[config.mk]
export PLATFORM = ihp-sg13g2
export DESIGN_NAME = mem_responder
export DESIGN_NICKNAME = d
export VERILOG_FILES = /design/src/rtl/ifa_pkg.sv /design/src/rtl/mem_responder_array.sv /design/src/rtl/mem_responder.sv
export SDC_FILE = /design/constraint.sdc
export NUM_CORES = 2
export LEC_CHECK = 0
export BUFFER_PORTS_ARGS = -buffer_cell sg13g2_buf_2
export CORE_ASPECT_RATIO = 0.75
export CORE_MARGIN = 22
export CORE_UTILIZATION = 45
export DETAILED_ROUTE_END_ITERATION = 16
export GPL_ROUTABILITY_DRIVEN = 1
export GPL_TIMING_DRIVEN = 0
export PLACE_DENSITY = 0.6
export SLEW_MARGIN = 20
export SYNTH_ARGS = -nofsm -noshare
export SYNTH_HDL_FRONTEND = slang
export SYNTH_SLANG_ARGS = --single-unit
[constraint.sdc]
create_clock -name clk -period 2.1 [get_ports clk]
set_clock_uncertainty 0.05 [all_clocks]
set_input_delay 0.105 -clock clk [delete_from_list [all_inputs] [get_ports clk]]
set_output_delay 0.105 -clock clk [all_outputs]
set_load 0.005 [all_outputs]
[src/rtl/ifa_pkg.sv]
// Shared request/grant bus types and default widths for cpucore and mem_responder.
package ifa_pkg;

   localparam int unsigned IFA_ADDR_W = 8;
   localparam int unsigned IFA_DATA_W = 8;

   typedef enum logic [1:0] {
      MODE_READ  = 2'd0,
      MODE_WRITE = 2'd1,
      MODE_RSVD2 = 2'd2,
      MODE_RSVD3 = 2'd3
   } mode_e;

   typedef enum logic [1:0] {
      IDLE,
      GRANT,
      ACCESS,
      RESP
   } rsp_state_e;

endpackage

[src/rtl/mem_responder_array.sv]
// Storage for mem_responder: synchronous write, combinational read on one shared address.
module mem_responder_array #(
   parameter int unsigned ADDR_W = 8,
   parameter int unsigned DATA_W = 8
) (
   input  logic              clk,
   input  logic              we,
   input  logic [ADDR_W-1:0] addr,
   input  logic [DATA_W-1:0] wdata,
   output logic [DATA_W-1:0] rdata
);

   logic [DATA_W-1:0] mem [2**ADDR_W];

   always_ff @(posedge clk) begin
      if (we) begin
         mem[addr] <= wdata;
      end
   end

   assign rdata = mem[addr];

endmodule

[src/rtl/mem_responder.sv]
// Memory-side responder for the request/grant bus: grants one initiator, completes one access per grant.
module mem_responder
   import ifa_pkg::*;
#(
   parameter int unsigned ADDR_W      = IFA_ADDR_W,
   parameter int unsigned DATA_W      = IFA_DATA_W,
   parameter int unsigned RD_LAT      = 2,
   parameter int unsigned WR_LAT      = 1,
   parameter int unsigned GNT_TIMEOUT = 16
) (
   input  logic              clk,
   input  logic              rst,
   input  logic              req,
   input  logic              start,
   input  logic [ADDR_W-1:0] addr,
   input  logic [1:0]        mode,
   input  logic [DATA_W-1:0] data_in,
   output logic              gnt,
   output logic              rdy,
   output logic              err,
   output logic [DATA_W-1:0] data_out,
   output logic              data_oe
);

   localparam int unsigned LAT_MAX = (RD_LAT > WR_LAT) ? RD_LAT : WR_LAT;
   localparam int unsigned LAT_W   = $clog2(LAT_MAX + 1);
   localparam int unsigned TO_W    = (GNT_TIMEOUT < 2) ? 1 : $clog2(GNT_TIMEOUT);

   rsp_state_e        state, state_d;
   logic [LAT_W-1:0]  lat_cnt, lat_cnt_d;
   logic [TO_W-1:0]   to_cnt, to_cnt_d;
   logic [ADDR_W-1:0] addr_q, addr_d;
   mode_e             mode_q, mode_d;
   logic [DATA_W-1:0] wdata_q, wdata_d;
   logic              gnt_d, rdy_d, err_d, oe_d;
   logic [DATA_W-1:0] dout_d;
   logic [DATA_W-1:0] rdata;
   logic              mem_we;

   // Commit happens on the edge leaving RESP, so a reset during ACCESS never writes.
   assign mem_we = (state == RESP) && (mode_q == MODE_WRITE);

   mem_responder_array #(
      .ADDR_W (ADDR_W),
      .DATA_W (DATA_W)
   ) u_array (
      .clk   (clk),
      .we    (mem_we),
      .addr  (addr_q),
      .wdata (wdata_q),
      .rdata (rdata)
   );

   always_ff @(posedge clk) begin
      if (rst) begin
         state    <= IDLE;
         lat_cnt  <= '0;
         to_cnt   <= '0;
         addr_q   <= '0;
         mode_q   <= MODE_READ;
         wdata_q  <= '0;
         gnt      <= 1'b0;
         rdy      <= 1'b0;
         err      <= 1'b0;
         data_oe  <= 1'b0;
         data_out <= '0;
      end else begin
         state    <= state_d;
         lat_cnt  <= lat_cnt_d;
         to_cnt   <= to_cnt_d;
         addr_q   <= addr_d;
         mode_q   <= mode_d;
         wdata_q  <= wdata_d;
         gnt      <= gnt_d;
         rdy      <= rdy_d;
         err      <= err_d;
         data_oe  <= oe_d;
         data_out <= dout_d;
      end
   end

   always_comb begin
      state_d   = state;
      lat_cnt_d = lat_cnt;
      to_cnt_d  = to_cnt;
      addr_d    = addr_q;
      mode_d    = mode_q;
      wdata_d   = wdata_q;
      case (state)
         IDLE: begin
            to_cnt_d = '0;
            if (req) state_d = GRANT;
         end
         GRANT: begin
            if (start) begin
               addr_d   = addr;
               mode_d   = mode_e'(mode);
               wdata_d  = data_in;
               to_cnt_d = '0;
               state_d  = ACCESS;
               case (mode_e'(mode))
                  MODE_READ:  lat_cnt_d = LAT_W'(RD_LAT - 1);
                  MODE_WRITE: lat_cnt_d = LAT_W'(WR_LAT - 1);
                  default:    lat_cnt_d = '0;
               endcase
            end else if (!req || (to_cnt == TO_W'(GNT_TIMEOUT - 1))) begin
               to_cnt_d = '0;
               state_d  = IDLE;
            end else begin
               to_cnt_d = to_cnt + 1'b1;
            end
         end
         ACCESS: begin
            if (lat_cnt == '0) state_d = RESP;
            else               lat_cnt_d = lat_cnt - 1'b1;
         end
         RESP: state_d = IDLE;
         default: state_d = IDLE;
      endcase
   end

   // Outputs are the registered image of the state being entered.
   always_comb begin
      gnt_d  = (state_d == GRANT);
      rdy_d  = (state_d == RESP);
      oe_d   = rdy_d && (mode_d == MODE_READ);
      err_d  = rdy_d && (mode_d != MODE_READ) && (mode_d != MODE_WRITE);
      dout_d = oe_d ? rdata : '0;
   end

endmodule

==> flow_summary.rst <==
.. list-table::
   :header-rows: 1

   * - Metric
     - Value
   * - Critical path fanouts, max
     - 8
   * - Largest voltage drop on the vdd net
     - approximately 0.011 V
   * - Longest individual stage delay on the worst path
     - between 0.5 and 0.6 ns
   * - Worst path slowest cell
     - nand4_1
   * - Part of the cycle the worst path needs
     - 1.43
   * - Commonest cells after routing, fill and taps aside
     - mux2_1, tiehi, dfrbpq_1
   * - Final-report hold violation count
     - 0
   * - Antenna violations before repair
     - 26
   * - Die outline area
     - about 460000 um2
   * - Primary FF master, synth
     - dfrbpq_1
   * - Pre-CTS worst setup slack
     - -4.01 ns
   * - Sequential area share after synthesis
     - 0.566
   * - Fin nets
     - between 9000 and 10000
   * - Number of clock sinks seen by CTS
     - about 2100
   * - Synthesized area
     - between 150000 and 200000 um2
   * - Number of global-route vias before repair
     - ~67000
   * - Post-detail-place hpwl
     - between 500000 and 600000 um
   * - Initial Util
     - 0.454
   * - Number of routed nets with antenna violations
     - 0
   * - Violations in the final reports
     - max-fanout violations, negative setup slack
   * - Minimum clock period
     - between 3 and 4 ns
   * - First-pass GRT wire length
     - ~850000 um
   * - Final sum of negative setup slack
     - -6.42 ns
   * - Syn avg cell area
     - between 20 and 30 um2
   * - Reg clk slew, reported paths
     - about 0.03 ns
   * - Clk Latency, worst-skew pair
     - 0.45 ns
   * - Die height
     - 593 um
   * - Most numerous cell on the critical path
     - buf_8
   * - Global route total overflow
     - 0
   * - Drt via density
     - ~7.1
   * - Core footprint
     - slightly below 400000 um2
   * - Worst path setup slack after routing
     - -0.902 ns
   * - Pin slew with the least headroom to its limit
     - 0.865 ns
   * - Count of port buffers added during placement
     - 32
   * - CTS Buffer Depth
     - 4
   * - FP Rows
     - 144
   * - CTS root buf
     - buf_16
   * - Leading cell type in the layout, fill and taps excluded
     - mux2_1
   * - DIE WIDTH
     - between 700 and 800 um
   * - Max-cap viol count
     - 0
   * - Final cell count without fillers
     - 9734
   * - Type of the worst setup path
     - flop to flop
   * - Kind of launch point of the worst setup path
     - flop
   * - Pins over their fanout limit
     - 1
   * - Max-slew headroom at the worst pin
     - 0.655
   * - Post-layout utilization of the core
     - 0.566
   * - Critical-path cell list
     - buf_8, buf_8, buf_8, buf_4, buf_4, mux4_1, mux2_1, a22oi_1, nand4_1, nor4_2, a21oi_2
   * - Inserted Clock Buffers
     - 334
   * - Max-slew violation count
     - 0
   * - Required time at the endpoint of the critical path
     - between 2 and 2.5 ns
   * - Final setup violation count
     - 10
   * - Number of H-tree levels
     - 6
   * - Total power density per cell area
     - between 400 and 500 nW/um2
   * - Number of detailed-route iterations in the first pass
     - 7
   * - Number of placed cells counting well taps
     - 9163
   * - Routed WL per cell
     - between 60 and 70 um
   * - IO Count
     - 34
   * - Hold/Removal Path Class
     - input pin to flop
   * - Yosys reg bits
     - around 2100
   * - Arrival time of the worst setup path
     - approximately 3.2 ns
   * - GRT Resource Usage Total
     - 0.184
   * - Critical Path Sink Type
     - flop
   * - Cells after synthesis
     - between 6000 and 7000
   * - Remaining DRCs
     - 0
   * - Iter 0 DRT Violations
     - approximately 7300
   * - Ys Warns
     - 1
   * - Result of the run
     - finished, violations left
   * - Crit path max-delay family
     - simple AND/OR/NAND/NOR gates
   * - Final estimated routing congestion in global placement
     - approximately 0.64
   * - Tap cell instance count
     - 0
   * - RSZ-0062 raised after global routing
     - true
   * - Buf+Inv Stages, Crit Path
     - 5
   * - Static power due to leakage
     - roughly 13000 nW
   * - Minimum hold slack
     - approximately 0.14 ns
   * - Maximum clock rate
     - between 300 and 400 MHz
   * - Post-synthesis cell type count
     - 36
   * - TritonCTS clock tree
     - built
   * - Area delta synth->final
     - 24.8%
   * - Fraction of final layout cells with drive strength greater than 1
     - 0.145
   * - Total via count in the routed design
     - 68653
   * - Detailed Route WL
     - 680000 um
   * - Largest net degree at the start of global routing
     - 9
metrics by stage:
step | cell area, um2 | power, W
global route | 225000 | 0.0982
global placement | 196000 | 0.0576
floorplan | 196000 | 0.0562
finish | 225000 | 0.0971
CTS | 223000 | 0.0964
detailed placement | 199000 | 0.0581
layout make-up:
cell class	instances	area, um2
fillers	19252	173000
flip-flops and latches	2086	102000
multi-input cells	3673	67200
clock buffers	369	16700
tie cells	2086	15100
plain buffers	808	13400
repair buffers	688	10500
inverters	14	87.1
diodes	9	49.0
clock inverters	1	7.26
synthesized netlist by cell type, types with 12 or more instances:
library cell  count  area (um2)
mux2_1         2093       38000
dfrbpq_1       2086      102000
mux4_1          491       18700
nand2_1         301        2180
buf_4           282        4090
buf_1           262        1900
buf_8           189        4460
a22oi_1         138        1500
nand3_1         104         943
a21oi_1          77         699
buf_2            73         662
nand2b_1         73         662
o21ai_1          71         644
nand2_2          52         566
nor2_1           42         305
nand4_1          38         414
nor3_1           31         281
and2_1           29         263
a221oi_1         27         392
nor4_1           16         174
or2_1            14         127
and3_1           13         165
nor2b_1          13         118
a21o_1           12         152
and4_1           12         174
repair_timing:
| action | in CTS | in global routing |
|---|---|---|
| endpoints found under the hold margin | 26 | 2 |
| gates resized for setup | 749 | 144 |
| hold buffers | 23 | 3 |
| setup endpoints to repair | 2065 | 1082 |
| setup buffers | 115 | 56 |
| pin swaps | 85 | 80 |
state kept, by name (all words and copies together), names as in the netlist:
signal,flops
addr_q,8
data_oe,1
data_out,8
err,1
gnt,1
lat_cnt,2
mode_q,2
rdy,1
state,2
to_cnt,4
u_array.mem,2048
wdata_q,8
logic make-up after synthesis:
group | after synthesis | share of synthesized area
other | 1 | 0.0000402
buffers and inverters | 827 | 0.0638
AND/OR/NAND/NOR | 764 | 0.0374
multiplexers | 2584 | 0.314
AO/OA/AOI/OAI | 325 | 0.0187
flip-flops | 2086 | 0.566
path summary, 6_finish.rpt:
path,start,end,slack [ns],cells after the start
worst max-delay path,addr_q[3],data_out[3],-0.90,11
worst min-delay path,rst,lat_cnt[1],0.14,4
worst max register to register,addr_q[3],data_out[3],-0.90,11
worst min register to register,lat_cnt[1],lat_cnt[1],0.24,1
power breakdown:
part,internal [W],switching [W],total [W]
logic,0.00167,0.00275,0.00442
registers,0.0539,0.0000137,0.0539
clock network,0.0255,0.0133,0.0388
metal layers:
layer / wire, um / track usage
Metal2: 268000 / 0.354
Metal3: 331000 / 0.331
Metal4: 55400 / 0.0304
Metal5: 25800 / 0.0228
worst min-delay path, stage by stage:
cell and delay, ns:
buf_1 0.15, buf_1 0.20, inv_1 0.06, and3_1 0.08
No activity file was read; power rests on OpenSTA's default activity.
